--- config.mk ---
export PLATFORM = ihp-sg13g2
export DESIGN_NAME = instr_fetch_unit_flat
export DESIGN_NICKNAME = d
export VERILOG_FILES = /design/src/rtl/fetch_pkg.sv /design/src/rtl/instr_fetch_unit_if.sv /design/src/rtl/fetch_buffer.sv /design/src/rtl/instr_fetch_unit.sv /design/src/flat_wrapper.sv
export SDC_FILE = /design/constraint.sdc
export NUM_CORES = 1
export LEC_CHECK = 0
export BUFFER_PORTS_ARGS = -buffer_cell sg13g2_buf_4
export CORE_ASPECT_RATIO = 1.2
export CORE_UTILIZATION = 25
export CTS_CLUSTER_DIAMETER = 150
export DETAILED_ROUTE_END_ITERATION = 10
export HOLD_SLACK_MARGIN = 0.12
export MAX_ROUTING_LAYER = Metal4
export PLACE_DENSITY = 0.51
export SKIP_CTS_REPAIR_TIMING = 1
export SYNTH_ARGS = -nofsm -noshare
export SYNTH_HDL_FRONTEND = slang
export SYNTH_HIERARCHICAL = 1
export SYNTH_SLANG_ARGS = --single-unit
--- constraint.sdc ---
create_clock -name clk -period 3.1 [get_ports clk]
set_input_delay 0.62 -clock clk [delete_from_list [all_inputs] [get_ports clk]]
set_output_delay 0.62 -clock clk [all_outputs]
set_load 0.01 [all_outputs]
--- src/rtl/fetch_pkg.sv ---
// Shared types and constants for the instruction fetch front end.
package fetch_pkg;

    localparam int          INSTR_BYTES      = 4;
    localparam int          FETCH_WORD_SIZE  = 32;
    localparam logic [31:0] DEFAULT_RESET_PC = 32'h0000_0000;

    typedef enum logic {
        S_HALT,
        S_FETCH
    } fetch_state_t;

    // One buffered instruction together with the byte PC it was fetched from.
    typedef struct packed {
        logic [FETCH_WORD_SIZE-1:0] pc;
        logic [FETCH_WORD_SIZE-1:0] instr;
    } buf_entry_t;

endpackage

--- src/rtl/instr_fetch_unit_if.sv ---
// Memory read port plus decode valid/ready handshake of the fetch unit.
interface instr_fetch_unit_if #(
    parameter int WORD_SIZE      = 32,
    parameter int MEM_ADDR_WIDTH = 16
);
    logic [MEM_ADDR_WIDTH-1:0] mem_addr;
    logic                      mem_rden;
    logic [WORD_SIZE-1:0]      mem_q;
    logic                      instr_valid;
    logic [WORD_SIZE-1:0]      instr_data;
    logic [WORD_SIZE-1:0]      instr_pc;
    logic                      instr_ready;

    modport master (
        output mem_addr, mem_rden, instr_valid, instr_data, instr_pc,
        input  mem_q, instr_ready
    );

    modport slave (
        input  mem_addr, mem_rden, instr_valid, instr_data, instr_pc,
        output mem_q, instr_ready
    );
endinterface

--- src/rtl/fetch_buffer.sv ---
// Small synchronous FIFO of {pc, instr} entries; flush beats push.
module fetch_buffer
    import fetch_pkg::*;
#(
    parameter int DEPTH = 2,
    localparam int CW   = $clog2(DEPTH + 1),
    localparam int PW   = (DEPTH > 1) ? $clog2(DEPTH) : 1
) (
    input  logic          clk,
    input  logic          rst,
    input  logic          flush,
    input  logic          push,
    input  buf_entry_t    push_entry,
    input  logic          pop,
    output logic [CW-1:0] count,
    output logic          head_valid,
    output buf_entry_t    head_entry
);
    buf_entry_t    storage [DEPTH];
    logic [PW-1:0] wr_ptr;
    logic [PW-1:0] rd_ptr;
    logic          do_push;
    logic          do_pop;

    function automatic logic [PW-1:0] bump(input logic [PW-1:0] p);
        return (p == PW'(DEPTH - 1)) ? '0 : p + PW'(1);
    endfunction

    assign head_valid = (count != '0);
    assign do_push    = push && !flush;
    assign do_pop     = pop && head_valid && !flush;
    assign head_entry = head_valid ? storage[rd_ptr] : '0;

    // NOTE: sequential state uses non-blocking assignments so every flop samples pre-edge values.
    always_ff @(posedge clk) begin
        if (rst || flush) begin
            wr_ptr <= '0;
            rd_ptr <= '0;
            count  <= '0;
        end else begin
            if (do_push) wr_ptr <= bump(wr_ptr);
            if (do_pop)  rd_ptr <= bump(rd_ptr);
            case ({do_push, do_pop})
                2'b10:   count <= count + CW'(1);
                2'b01:   count <= count - CW'(1);
                default: count <= count;
            endcase
        end
    end

    // NOTE: the storage array is not reset; count gates visibility, so stale words never escape.
    always_ff @(posedge clk) begin
        if (!rst && do_push) storage[wr_ptr] <= push_entry;
    end

endmodule

--- src/rtl/instr_fetch_unit.sv ---
// Fetch front end: owns the PC, reads processor_memory, feeds decode via a small buffer.
module instr_fetch_unit
    import fetch_pkg::*;
#(
    parameter int                  WORD_SIZE      = FETCH_WORD_SIZE,
    parameter int                  MEM_ADDR_WIDTH = 16,
    parameter logic [WORD_SIZE-1:0] RESET_PC      = DEFAULT_RESET_PC,
    parameter int                  BUF_DEPTH      = 2
) (
    input  logic                 clk,
    input  logic                 rst,
    input  logic                 en,
    input  logic                 redirect_valid,
    input  logic [WORD_SIZE-1:0] redirect_addr,
    instr_fetch_unit_if.master   bus
);
    localparam int CW = $clog2(BUF_DEPTH + 1);
    localparam int OW = CW + 1;

    fetch_state_t         state;
    fetch_state_t         state_next;
    logic [WORD_SIZE-1:0] fetch_pc;
    logic [WORD_SIZE-1:0] inflight_pc;
    logic                 inflight;
    logic                 issue;
    logic                 deq;
    logic [CW-1:0]        count;
    logic [OW-1:0]        occupancy;
    logic                 head_valid;
    buf_entry_t           head_entry;
    buf_entry_t           push_entry;
    logic                 unused_addr_bits;

    assign unused_addr_bits = ^redirect_addr[1:0];

    assign deq       = head_valid & bus.instr_ready;
    // Slots committed after this edge: buffered words, minus the one leaving, plus the one landing.
    assign occupancy = OW'(count) + OW'(inflight) - OW'(deq);

    // NOTE: every always_comb output gets a default first so no latch can be inferred.
    always_comb begin
        state_next = state;
        case (state)
            S_HALT:  if (en)  state_next = S_FETCH;
            S_FETCH: if (!en) state_next = S_HALT;
            default: state_next = S_HALT;
        endcase
        issue = (state == S_FETCH) && en && !redirect_valid
                && (occupancy < OW'(BUF_DEPTH));
    end

    always_ff @(posedge clk) begin
        if (rst) begin
            state       <= S_HALT;
            fetch_pc    <= RESET_PC;
            inflight    <= 1'b0;
            inflight_pc <= '0;
        end else begin
            state <= state_next;
            if (redirect_valid) begin
                fetch_pc <= {redirect_addr[WORD_SIZE-1:2], 2'b00};
                inflight <= 1'b0;
            end else begin
                inflight <= issue;
                if (issue) begin
                    fetch_pc    <= fetch_pc + WORD_SIZE'(INSTR_BYTES);
                    inflight_pc <= fetch_pc;
                end
            end
        end
    end

    assign push_entry = '{pc: inflight_pc, instr: bus.mem_q};

    // A redirect flushes the buffer, which also drops the response returning this cycle.
    fetch_buffer #(.DEPTH(BUF_DEPTH)) u_buffer (
        .clk        (clk),
        .rst        (rst),
        .flush      (redirect_valid),
        .push       (inflight),
        .push_entry (push_entry),
        .pop        (deq),
        .count      (count),
        .head_valid (head_valid),
        .head_entry (head_entry)
    );

    assign bus.mem_addr    = fetch_pc[MEM_ADDR_WIDTH+1:2];
    assign bus.mem_rden    = issue;
    assign bus.instr_valid = head_valid;
    assign bus.instr_data  = head_entry.instr;
    assign bus.instr_pc    = head_entry.pc;

endmodule
--- src/flat_wrapper.sv ---
// flat-port wrapper written by rule: the top's interface ports become plain ports
module instr_fetch_unit_flat import fetch_pkg::*;
#(
    parameter int                  WORD_SIZE      = FETCH_WORD_SIZE,
    parameter int                  MEM_ADDR_WIDTH = 16,
    parameter logic [WORD_SIZE-1:0] RESET_PC      = DEFAULT_RESET_PC,
    parameter int                  BUF_DEPTH      = 2
)
  (clk, rst, en, redirect_valid, redirect_addr, bus_mem_addr, bus_mem_rden, bus_instr_valid, bus_instr_data, bus_instr_pc, bus_mem_q, bus_instr_ready);
  instr_fetch_unit_if #(.WORD_SIZE(WORD_SIZE), .MEM_ADDR_WIDTH(MEM_ADDR_WIDTH)) bus_i ();
  input  logic clk;
  input  logic rst;
  input  logic en;
  input  logic redirect_valid;
  input  logic [WORD_SIZE-1:0] redirect_addr;
  output wire logic [$bits(bus_i.mem_addr)-1:0] bus_mem_addr;
  output wire logic [$bits(bus_i.mem_rden)-1:0] bus_mem_rden;
  output wire logic [$bits(bus_i.instr_valid)-1:0] bus_instr_valid;
  output wire logic [$bits(bus_i.instr_data)-1:0] bus_instr_data;
  output wire logic [$bits(bus_i.instr_pc)-1:0] bus_instr_pc;
  input wire logic [$bits(bus_i.mem_q)-1:0] bus_mem_q;
  input wire logic [$bits(bus_i.instr_ready)-1:0] bus_instr_ready;
  assign bus_mem_addr = bus_i.mem_addr;
  assign bus_mem_rden = bus_i.mem_rden;
  assign bus_instr_valid = bus_i.instr_valid;
  assign bus_instr_data = bus_i.instr_data;
  assign bus_instr_pc = bus_i.instr_pc;
  assign bus_i.mem_q = bus_mem_q;
  assign bus_i.instr_ready = bus_instr_ready;
  instr_fetch_unit #(.WORD_SIZE(WORD_SIZE), .MEM_ADDR_WIDTH(MEM_ADDR_WIDTH), .RESET_PC(RESET_PC), .BUF_DEPTH(BUF_DEPTH)) u_core (.clk(clk), .rst(rst), .en(en), .redirect_valid(redirect_valid), .redirect_addr(redirect_addr), .bus(bus_i));
endmodule
==> results of run 1 <==
worst max path at each step:
stage	startpoint	to	slack [ns]	depth (start not counted)
global placement	en	u_core/fetch_pc[10]$_SDFFE_PP0P_	1.02	6
floorplan	u_core/u_buffer/count[1]$_SDFFE_PP0P_	bus_mem_rden	1.08	12
finish	u_core/u_buffer/count[1]$_SDFFE_PP0P_	bus_instr_pc[28]	0.83	7
detailed placement	en	u_core/fetch_pc[10]$_SDFFE_PP0P_	0.99	6
CTS	u_core/u_buffer/count[1]$_SDFFE_PP0P_	bus_instr_pc[29]	0.69	7
global route	u_core/u_buffer/count[1]$_SDFFE_PP0P_	bus_instr_pc[29]	0.56	7
registers in the layout, summed over array words and instances, names as in the netlist, named ones only:
register	flops
u_core/u_buffer/wr_ptr	1
u_core/state	1
u_core/fetch_pc	30
u_core/u_buffer/storage	128
u_core/inflight	1
u_core/inflight_pc	30
u_core/u_buffer/count	2
u_core/u_buffer/rd_ptr	1
cell families (layout without fill, tap and decap cells):
logic type	after synthesis	count (layout)	synth area share
mux	131	131	0.134
simple gates	348	348	0.179
compound gates	134	134	0.0703
flops	195	195	0.537
xor+xnor	10	10	0.00816
buf+inv	100	312	0.0708
other cells	3	199	0.00122
synth_stat cells, types with 4 or more instances:
| cell type | n |
|---|---|
| dfrbpq_1 | 195 |
| nand2_1 | 138 |
| mux2_1 | 131 |
| a21oi_1 | 107 |
| nand2b_1 | 66 |
| buf_1 | 50 |
| nor2_1 | 25 |
| nor3_1 | 21 |
| nor4_1 | 19 |
| o21ai_1 | 18 |
| inv_1 | 16 |
| and3_1 | 15 |
| buf_2 | 15 |
| buf_16 | 12 |
| nand3_1 | 12 |
| nor4_2 | 12 |
| and2_1 | 10 |
| xnor2_1 | 9 |
| nand4_1 | 8 |
| a21o_1 | 4 |
| and4_1 | 4 |
| buf_4 | 4 |
| nand3b_1 | 4 |
| or2_1 | 4 |
power breakdown:
part | total, mW | switching, mW | internal, mW
sequential | 3.57 | 0.0446 | 3.53
clock | 3.21 | 0.913 | 2.29
combinational | 0.224 | 0.108 | 0.116
worst min-delay path: stages (launching register included):
cell and delay, ns:
dfrbpq_1 0.18, nand2_1 0.04, a21oi_1 0.05
area by class of cell:
class                           count  area share
Sequential cell                   195       0.413
Clock buffer                       49      0.0961
Tie cell                          199      0.0624
Timing Repair Buffer              244       0.123
Inverter                           16     0.00377
Multi-Input combinational cell    623       0.301
Clock inverter                      3    0.000706
per-layer routing:
| metal | vias to the layer above | global-route usage | share of wire |
|---|---|---|---|
| Metal1 | 3921 | - | - |
| Metal2 | 3136 | 0.124 | 0.53 |
| Metal3 | 53 | 0.0860 | 0.46 |
| Metal4 | 0 | 0 | 0.010 |
| Metal5 | - | - | 0 |
==> run summary, run 1 <==
The flow ran to the end, but the final reports show violations. The final reports fail on max-fanout violations. The class of the most critical hold timing path was reg -> reg.

TritonCTS built the clock tree. Antenna diode count: 0. The final worst-path cycle share is 0.731, and the Metal2 wire length is 18.8 mm. The logs give 53.4 mm for the first-pass GRT wire length and 1329 for the final non-filler cell total. In the layout the commonest cells are dfrbpq_1, tiehi, buf_4.

Deepest clock path buffer count: 3. The total instance count after detailed placement is 1277. The run gives 0.833 ns as the final worst setup slack. Area occupied by registers: 9550 sq um.

In this run the horizontal extent of the chip is 279 um. During synthesis, Yosys emitted a total of 5 warnings. The number of unique standard cell types used by synthesis was 35. The critical path is of the reg -> out type. Power spread over the standard cell area amounts to 303 nW/um^2.

The tools report the leakage power of the design as 3060 nW. The number of clock buffers added by TritonCTS is 49. Fill cell instance count of the final layout: 4493.

Summing all multi-input logic gate instances after layout gives 6960 sq um. The tools report the total overflow reported by the global router as 0. The register bit total from synthesis was 195; the detailed-route DRC error count was 0. The wire length on Metal4 came out at 361 um. For the worst-skew pair, the clock arrives at the later sink with an insertion delay of 0.30 ns.

Entering global routing, the biggest net connects 17 pins. The share of layout cells above drive strength 1 is 0.160. For the utilization of the core after routing, the log shows 0.331.

Walking the worst path, the cells encountered are nor2_1, buf_1, buf_1, buf_1, buf_1, a21oi_1, buf_4. After detailed routing, the number of vias per cell comes to 5.35. The number of hold violations in the final report is 0, and the minimum hold slack is 0.307 ns. The final setup TNS was 0 ns. For the sequential fraction of the synthesis area, the log shows 0.537.

The tools report the iteration-0 DRC count of the detailed router as 302. The synthesized netlist cell count is 921. The first TritonRoute pass finished after 5 iterations. After synthesis, the cell types taking the most area are dfrbpq_1, mux2_1, nand2_1, a21oi_1, nand2b_1.

The buffering stage count on the worst path with inverters included is 5. The run gives 0 as the initial antenna violation count. Peak supply drop: 9.20 mV. Setup repair after global routing left no endpoint under its margin.

The run gives 5 as the level count of the clock H-tree. The instance count along the most critical hold path is 2. The maximum fanout count along the critical path was 7; the instance area after placement was 20900 sq um.

The endpoint identified for the worst register-to-register timing path is u_core/inflight_pc[29]$_SDFFE_PP0P_. The sum of internal, switching and leakage power is 7.00 mW. For the net total in the final layout, the log shows 1397. The largest single stage delay on the critical path is 0.22 ns. The worst slack at placement is 0.991 ns, and the number of vias after detailed routing is 7110. For this design, the slowest cell found on the critical path is buf_1. Of all cell types, the one taking the most synthesized area is dfrbpq_1.

For this design, the sink count on the clock tree is 195. Each instance of the synthesized netlist takes up on average 19.3 sq um. The tree is rooted in a buf_16. Across the routed clock network, the largest skew measured is 0.00476 ns. Length of routed Metal3 wiring: 16.3 mm. Number of global-route vias before repair: 7706. For the final count of pins violating max slew, the log shows 0. For this run, the leading register cell type out of synthesis is dfrbpq_1. For hold timing, the worst endpoint is u_core/inflight_pc[5]$_SDFFE_PP0P_.

The count of cells along the worst register-to-register path was 11. Buffers placed on the I/O ports in this run total 148. The design received a total of 0 well taps at floorplan. The HPWL after detailed placement is 27.5 mm. The startpoint identified for the worst register-to-register timing path is u_core/u_buffer/count[1]$_SDFFE_PP0P_. The area share of the leading cell type in the synthesized netlist was 0.537.

Element type at the critical path end: an output pin. Among the stages of the critical path, the cell type that occurs most often is buf_1. Routability-driven placement finished with a final weighted congestion of 0.598. Among cell families on the critical path, the largest total delay comes from buffers and inverters.

The worst slew slack as a fraction of its limit came out at 0.811. The residual antenna-violating net count after detailed routing is 0. Summing every instance area after synthesis gives 17800 sq um. The finished cells cover 23100 sq um. After clock tree synthesis, the clock-pin slew on the worst setup and hold paths is 0.02 ns. The starting utilization of the core area is 0.255. The floorplan step defined a die boundary enclosing 91100 sq um. The max-cap check violation count was 0.

For the overall track demand over capacity in global routing, the log shows 0.0712. The final wirelength was 35.4 mm. 151 I/O pins were placed.

The post-route minimum period was 2.27 ns; the maximum operating frequency was 0.441 GHz. The startpoint identified for the worst hold timing path is u_core/inflight_pc[5]$_SDFFE_PP0P_. The data arrival time of the critical path was 1.65 ns; the detailed-route wire length per cell was 26.6 um. For the pin with the worst max-slew slack, the measured transition is 0.473 ns.

The die is 327 um tall. Data on the critical path is required at its endpoint by 2.48 ns. In this run the core area contains 76 standard-cell rows.

From synthesis to final layout, the design area changed by 30.0%. Kind of start point of the critical path: a flop. The max-fanout violation count is 1, and the final setup violation count is 0.

The area inside the core boundary is 69800 sq um, and the setup slack of the most critical reg-to-reg path is 1.21 ns.
Note: power is estimated with default switching activity, not from simulation.
==> inputs of run 2 (changes only) <==
--- a/config.mk
+++ b/config.mk
@@ -5,6 +5,7 @@
 export SDC_FILE = /design/constraint.sdc
 export NUM_CORES = 1
 export LEC_CHECK = 0
+export ABC_AREA = 1
 export BUFFER_PORTS_ARGS = -buffer_cell sg13g2_buf_4
 export CORE_ASPECT_RATIO = 1.2
 export CORE_UTILIZATION = 25
@@ -12,7 +13,7 @@
 export DETAILED_ROUTE_END_ITERATION = 10
 export HOLD_SLACK_MARGIN = 0.12
 export MAX_ROUTING_LAYER = Metal4
-export PLACE_DENSITY = 0.51
+export PLACE_DENSITY = 0.53
 export SKIP_CTS_REPAIR_TIMING = 1
 export SYNTH_ARGS = -nofsm -noshare
 export SYNTH_HDL_FRONTEND = slang
==> constraint.sdc (replaced) <==
create_clock -name clk -period 2 [get_ports clk]
set_input_delay 0.4 -clock clk [delete_from_list [all_inputs] [get_ports clk]]
set_output_delay 0.4 -clock clk [all_outputs]
set_load 0.01 [all_outputs]
==> run summary, run 2 <==
The run finished, with violations left. Failing checks: max-fanout violations, negative setup slack (was max-fanout violations). Cell family contributing the most delay on the critical path: simple AND/OR/NAND/NOR gates (was buffers and inverters). Data required time at the worst endpoint: 2.18 ns (was 2.48 ns). The max-fanout violation count is 1 (unchanged).

For the final wirelength, the log shows 34.8 mm (was 35.4 mm). The synthesized netlist cell count is 1097 (was 921), and the clock transition time at the flip-flop clock pins of the worst setup and hold paths is 0.02 ns (about the same). Data arrival time of the critical path: 2.34 ns (was 1.65 ns). The antenna diode count was 0 (unchanged); the overall track demand over capacity in global routing was 0.0733 (was 0.0712).

The peak supply drop was 7.46 mV (was 9.20 mV). The tools report the element type at the critical path end as a flop (was an output pin). The final worst-path cycle share was 1.08. For the iteration-0 DRC count of the detailed router, the log shows 255 (was 302). The run gives 0 (unchanged) as the number of tapcells. The number of unique standard cell types used by synthesis was 28 (was 35). The run gives 0.343 (was 0.331) as the utilization of the core after routing. The tools report the cell area after synthesis as 17100 sq um (was 17800 sq um). The slew of the pin with the lowest slew margin was 0.213 ns (was 0.473 ns); the warning count from the yosys run was 5 (unchanged). Largest regs: u_core/u_buffer/storage: 128 flops, u_core/fetch_pc: 30 flops, u_core/inflight_pc: 30 flops (unchanged).

The tools report the combined area of the multi-input logic cells as 5600 sq um (was 6960 sq um). The tools report the total overflow reported by the global router as 0 (unchanged). The most common cell in the synthesized netlist is o21ai_1 (was dfrbpq_1).

Max-cap check violation count: 0 (unchanged). The run gives 8529 (was 7706) as the number of global-route vias before repair. The clock tree root driver cell is buf_16 (unchanged). The tools report the level count of the clock H-tree as 5 (unchanged). The cell with the largest stage delay on the worst path is dfrbpq_2 (was buf_1). The sequential fraction of the synthesis area was 0.557 (was 0.537); the height of the die was 322 um (was 327 um). The run gives 0.00548 ns (was 0.00476 ns) as the setup skew after layout. The most used routing layer was Metal2 (unchanged). The number of CTS-inserted buffers was 49 (unchanged); the clock latency reported for the late side of the worst-skew pair was 0.29 ns (was 0.30 ns). For the area inside the core boundary, the log shows 67600 sq um (was 69800 sq um). The area occupied by registers was 9560 sq um (was 9550 sq um); the synthesized area per cell was 15.6 sq um (was 19.3 sq um). Top-level port count: 151 (unchanged).

The maximum fanout count along the critical path works out to 3 (was 7). The run gives 0 (unchanged) as the residual antenna-violating net count after detailed routing. For the length of routed Metal3 wiring, the log shows 15.9 mm (was 16.3 mm). Ranking of synthesized cells by area: dfrbpq_1, o21ai_1, nand2_1, a21oi_1, inv_1 (was dfrbpq_1, mux2_1, nand2_1, a21oi_1, nand2b_1).

The logs give 1504 (was 1277) for the total instance count after detailed placement and 6 (was 0) for the final setup violation count. The fill cell instance count of the final layout was 4473 (was 4493). The power per cell area works out to 470 nW/um^2 (was 303 nW/um^2). The first-pass detailed-route iteration total was 5 (unchanged). The logs give 3 (unchanged) for the deepest clock path buffer count and 2900 nW (was 3060 nW) for the leakage power of the design.

Commonest non-fill, non-tap cells in the layout: o21ai_1, tiehi, dfrbpq_1 (was dfrbpq_1, tiehi, buf_4). The overall die width works out to 274 um (was 279 um). The Metal2 wire length was 18.5 mm (was 18.8 mm).

TritonCTS built the clock tree. The Metal3 capacity usage during global routing is 0.0879 (was 0.0860). The final estimated routing congestion in global placement is 0.613 (was 0.598), and the global-route Metal4 utilization is 0 (unchanged). The run gives 1631 (was 1397) as the net total in the final layout. The area share of the leading cell type in the synthesized netlist was 0.557 (was 0.537). The number of placement rows was 75 (was 76); the register bit total from synthesis was 195 (unchanged).

Top post-synthesis cells by count: o21ai_1, dfrbpq_1, inv_1 (was dfrbpq_1, nand2_1, mux2_1). The run gives 0 (unchanged) as the final count of pins violating max slew. The number of flip-flops under the largest register name is 128 (unchanged), and the number of hold violations in the final report is 0 (unchanged). The post-route minimum period is 2.16 ns, and the pin count of the biggest net entering global routing is 17 (unchanged).

For the HPWL after detailed placement, the log shows 27.6 mm (was 27.5 mm). Type of the worst setup path: reg -> reg (was reg -> out). For the initial antenna violation count, the log shows 1 (was 0). The number of port buffers came out at 148 (unchanged).

The largest area contributor in the netlist was dfrbpq_1 (unchanged). The tools report the starting utilization of the core area as 0.253 (was 0.255). The share of layout cells above drive strength 1 was 0.157 (was 0.160); the minimum hold slack was 0.264 ns (was 0.307 ns). The most common library cell in the layout ignoring fill and taps was o21ai_1.

The buffering stage count on the worst path with inverters included works out to 3 (was 5). The final worst setup slack came out at -0.161 ns (was 0.833 ns). For the detailed-route DRC error count, the log shows 0 (unchanged). The setup slack of the most critical reg-to-reg path is -0.16 ns (was 1.21 ns), and the layout overhead on the synthesized area is 35.4% (was 30.0%).

The global-route track usage on Metal2 came out at 0.128 (was 0.124). The kind of start point of the critical path was a flop (unchanged). Worst stage delay on the critical path: 0.18 ns (was 0.22 ns). Ordered list of cells on the worst path: nand2_2, nor3_2, nand4_1, nor3_2, nand4_1, nor3_2, nand4_1, buf_2, nor3_2, nand3_1, nor3_2, nand3_1, buf_1, nor3_2, nand2_2, buf_1, nand3_1, o21ai_1 (was nor2_1, buf_1, buf_1, buf_1, buf_1, a21oi_1, buf_4).

Routed via count divided by cell count: 5.10 (was 5.35). The register with the highest flop count is u_core/u_buffer/storage (unchanged). The final non-filler cell total is 1563 (was 1329). The flip-flop cell with the highest count after synthesis was dfrbpq_1 (unchanged). For this run, the top clock speed supported by timing is 0.463 GHz. Number of vias after detailed routing: 7968 (was 7110). For the first-pass GRT wire length, the log shows 54.4 mm (was 53.4 mm). Sink count of the clock tree: 195 (unchanged).

The most frequent cell on the critical path is nor3_2 (was buf_1). The die area is 88200 sq um (was 91100 sq um). The class of the most critical hold timing path was in -> reg (was reg -> reg). The worst slew slack as a fraction of its limit came out at 0.915 (was 0.811). The run gives 377 um (was 361 um) as the wire length on Metal4. Setup repair after global routing could not meet its margin everywhere. The detailed-route wire length per cell works out to 22.3 um (was 26.6 um).
run 2: final timing paths:
check	cells past startpoint	to	start
worst min register to register	2	u_core/inflight_pc[25]$_SDFFE_PP0P_	u_core/inflight_pc[25]$_SDFFE_PP0P_
worst min-delay path	2	u_core/state$_SDFF_PP0_	en
worst max-delay path	18	u_core/fetch_pc[30]$_SDFFE_PP0P_	u_core/fetch_pc[2]$_SDFFE_PP0P_
worst max register to register	18	u_core/fetch_pc[30]$_SDFFE_PP0P_	u_core/fetch_pc[2]$_SDFFE_PP0P_
run 2: logic make-up (layout without fill, tap and decap cells):
group	after synthesis	count (layout)	share of synthesized area
other cells	3	197	0.00127
simple gates	243	243	0.114
flops	195	195	0.557
xor+xnor	9	9	0.00762
buf+inv	266	538	0.115
compound gates	381	381	0.205
run 2: per-stage QoR:
step           setup slack, ns  power (mW)  TNS, ns  area, sq um
6_report                -0.161        10.9   -0.673        23200
5_1_grt                 -0.373        11.2    -2.33        23200
4_1_cts                 -0.212        11.0    -2.42        23100
3_5_place_dp            -0.208        5.96    -1.04        20900
3_3_place_gp            -0.196        5.96   -0.949        20900
2_1_floorplan           -0.249        5.79    -1.05        18600
run 2: layer usage:
metal | part of all wire | vias to the layer above
Metal1 | - | 4442
Metal2 | 0.53 | 3485
Metal3 | 0.46 | 41
Metal4 | 0.011 | 0
Metal5 | 0 | -
run 2: area by class of cell:
type                            count  share of cell area
Inverter                          178              0.0421
Timing Repair Buffer              308               0.147
Clock inverter                      3            0.000704
Sequential cell                   195               0.412
Clock buffer                       49              0.0958
Tie cell                          197              0.0616
Multi-Input combinational cell    633               0.241
run 2: report_power, final:
group / internal (mW) / total [mW] / switching [mW]
combinational: 0.168 / 0.381 / 0.213
clock: 3.55 / 4.97 / 1.42
sequential: 5.49 / 5.54 / 0.0538
==> inputs of run 3 (changes only) <==
==> constraint.sdc (replaced) <==
create_clock -name clk -period 2 [get_ports clk]
set_input_delay 0.1 -clock clk [delete_from_list [all_inputs] [get_ports clk]]
set_output_delay 0.1 -clock clk [all_outputs]
set_load 0.01 [all_outputs]
==> run summary, run 3 (synthesized netlist as in run 2, its figures left out) <==
The flow ran to the end, but the final reports show violations. Failing checks: max-fanout violations, negative setup slack (unchanged). The most common library cell in the layout ignoring fill and taps is o21ai_1 (unchanged). The peak supply drop is 16.6 mV (was 7.46 mV). For the total net switching power, the log shows 1.71 mW (was 1.69 mW). The clock transition time at the flip-flop clock pins of the worst setup and hold paths works out to 0.02 ns (about the same). The run gives 49 (unchanged) as the number of CTS-inserted buffers.

The hold path endpoint is u_core/fetch_pc[2]$_SDFFE_PP0P_ (was u_core/state$_SDFF_PP0_). The logs give 75 (unchanged) for the number of placement rows and 1614 (was 1563) for the final non-filler cell total. The utilization of the core after routing was 0.357 (was 0.343); the number of global-route vias before repair was 8463 (was 8529). The final count of pins violating max slew is 0 (unchanged), and the maximum fanout count along the critical path is 3 (unchanged). The share of layout cells above drive strength 1 was 0.152 (was 0.157). The tools report the share of total power in sequential cells as 0.504 (was 0.509). The number of flip-flops under the largest register name is 128 (unchanged).

The wire length on Metal4 was 260 um (was 377 um). The power per cell area was 455 nW/um^2 (was 470 nW/um^2); the antenna diode count was 0 (unchanged). The top-level port count came out at 151 (unchanged).

The run gives 0 (unchanged) as the residual antenna-violating net count after detailed routing. The height of the die is 322 um (unchanged), and the iteration-0 DRC count of the detailed router is 266 (was 255). The count of cells along the worst register-to-register path was 18 (unchanged); the finished layout cell area was 24100 sq um (was 23200 sq um). Setup slack of the most critical reg-to-reg path: -0.13 ns (was -0.16 ns). The run gives 195 (unchanged) as the sink count of the clock tree. The final setup violation count was 7 (was 6). The source of the worst register-to-register timing path is u_core/fetch_pc[2]$_SDFFE_PP0P_ (unchanged).

The run gives 1490 (was 1504) as the total instance count after detailed placement. Kind of start point of the critical path: a flop (unchanged). The number of port buffers is 148 (unchanged). The data required time at the worst endpoint is 2.18 ns (about the same), and the maximum operating frequency is 0.470 GHz (was 0.463 GHz).

The run gives 27.2 mm (was 27.6 mm) as the HPWL after detailed placement. The detailed-route wire length per cell was 21.9 um (was 22.3 um); the switching power as a share of total power was 0.156 (was 0.155). The tools report the number of vias after detailed routing as 8151 (was 7968). For the die area, the log shows 88200 sq um (unchanged). The run gives -0.126 ns (was -0.161 ns) as the final worst setup slack. The pin count of the biggest net entering global routing is 17 (unchanged). The register with the highest flop count was u_core/u_buffer/storage (unchanged). For the net total in the final layout, the log shows 1682 (was 1631). The first-pass GRT wire length was 54.4 mm (about the same); the slew of the pin with the lowest slew margin was 0.487 ns (was 0.213 ns). The initial antenna violation count is 1 (unchanged), and the number of tapcells is 0 (unchanged). Type of the worst setup path: reg -> reg (unchanged). The instance count along the most critical hold path came out at 3 (was 2). The worst slack at placement was -0.165 ns (was -0.208 ns); the number of hold violations in the final report was 0 (unchanged). The leakage power of the design is 2870 nW (was 2900 nW).

Worst reg2reg path endpoint: u_core/fetch_pc[31]$_SDFFE_PP0P_ (was u_core/fetch_pc[30]$_SDFFE_PP0P_). The max-cap check violation count came out at 0 (unchanged). TritonCTS built the clock tree.

The clock latency reported for the late side of the worst-skew pair came out at 0.29 ns (about the same). Largest regs: u_core/u_buffer/storage: 128 flops, u_core/fetch_pc: 30 flops, u_core/inflight_pc: 30 flops (unchanged). The level count of the clock H-tree was 5 (unchanged); the final wirelength was 35.3 mm (was 34.8 mm). The overall die width was 274 um (unchanged); the internal power contribution was 9.28 mW (was 9.21 mW). Layout overhead on the synthesized area: 40.8% (was 35.4%). The deepest clock path buffer count was 3 (unchanged); the final estimated routing congestion in global placement was 0.615 (was 0.613). The run gives 0 (unchanged) as the detailed-route DRC error count.

For the instance area after placement, the log shows 20700 sq um (was 20900 sq um). Clock tree root driver cell: buf_16 (unchanged). The run gives 2.30 ns (was 2.34 ns) as the data arrival time of the critical path.

For the length of routed Metal3 wiring, the log shows 15.9 mm (about the same). The routed via count divided by cell count was 5.05 (was 5.10). Element type at the critical path end: a flop (unchanged).

The run gives 0.00297 ns (was 0.00548 ns) as the setup skew after layout. The worst slew slack as a fraction of its limit was 0.806 (was 0.915); the total overflow reported by the global router was 0 (unchanged). The combinational cell fraction of total power was 0.042 (was 0.035).

For the max-fanout violation count, the log shows 1 (unchanged). The overall track demand over capacity in global routing came out at 0.0733 (about the same). The class of the most critical hold timing path is in -> reg (unchanged). Setup repair after global routing could not meet its margin everywhere.

The clock power share was 0.454 (was 0.456). The tools report the starting utilization of the core area as 0.253 (unchanged). Commonest non-fill, non-tap cells in the layout: o21ai_1, tiehi, dfrbpq_1 (unchanged).

Metal2 wire length: 19.1 mm (was 18.5 mm). Post-route minimum period: 2.13 ns (was 2.16 ns). The area inside the core boundary was 67600 sq um (unchanged). For the final setup TNS, the log shows -0.647 ns (was -0.673 ns).

The first-pass detailed-route iteration total came out at 4 (was 5). The final worst-path cycle share was 1.06 (was 1.08). The startpoint of the tightest hold check path was redirect_valid (was en).
## run 3: cell types whose count changed in the layout (fill, tap and decap cells not counted), sizes merged
cell,change
buf,-14
dlygate4sd3,+65
## run 3: final cells by class
class | instances | area [sq um]
fillers | 4377 | 43500
flip-flops and latches | 195 | 9560
multi-input cells | 633 | 5610
repair buffers | 359 | 4330
clock buffers | 49 | 2220
tie cells | 197 | 1430
inverters | 178 | 980
clock inverters | 3 | 16.3
## run 3: per-layer routing
metal / global-route usage / vias up / share of wire
Metal5: - / - / 0
Metal3: 0.0884 / 41 / 0.45
Metal1: - / 4542 / -
Metal4: 0 / 0 / 0.0074
Metal2: 0.127 / 3568 / 0.54
## run 3: metrics by stage
step           power (mW)  hold slack (ns)
3_3_place_gp         5.96            0.262
5_1_grt              11.3            0.162
6_report             11.0            0.158
3_5_place_dp         5.96            0.260
4_1_cts              11.0          -0.0776
2_1_floorplan        5.79            0.190
## run 3: how the worst max path moves through the flow
stage                     cells after the start  slack (ns)                               end                            start
final                                        18       -0.13  u_core/fetch_pc[31]$_SDFFE_PP0P_  u_core/fetch_pc[2]$_SDFFE_PP0P_
after global routing                         18       -0.38  u_core/fetch_pc[30]$_SDFFE_PP0P_  u_core/fetch_pc[2]$_SDFFE_PP0P_
after CTS                                    18       -0.18  u_core/fetch_pc[29]$_SDFFE_PP0P_  u_core/fetch_pc[2]$_SDFFE_PP0P_
after global placement                       18       -0.13  u_core/fetch_pc[29]$_SDFFE_PP0P_  u_core/fetch_pc[2]$_SDFFE_PP0P_
after detailed placement                     18       -0.17  u_core/fetch_pc[29]$_SDFFE_PP0P_  u_core/fetch_pc[2]$_SDFFE_PP0P_
after floorplan                              16       -0.25  u_core/fetch_pc[31]$_SDFFE_PP0P_  u_core/fetch_pc[2]$_SDFFE_PP0P_
## run 3: power groups by stage
stage,Clock (mW),Sequential [mW],Combinational [mW]
after global routing,5.25,5.56,0.519
after detailed placement,0,5.58,0.377
final,4.99,5.54,0.460
after global placement,0,5.58,0.374
after floorplan,0,5.57,0.224
after CTS,5.09,5.55,0.379
## run 3: worst max-delay path: stages, from the launching register on
cell and delay (ns):
dfrbpq_2 0.18, nand2_2 0.06, nor3_2 0.09, nand4_1 0.15, nor3_2 0.12, nand4_1 0.12, buf_2 0.11, nor3_2 0.09
nand4_1 0.11, buf_2 0.11, nor3_2 0.08, nand3_1 0.15, nor3_2 0.12, nand3_1 0.12, nor3_2 0.14, nand2_2 0.07
nand2_1 0.04, nor2b_2 0.10, nor2b_2 0.03
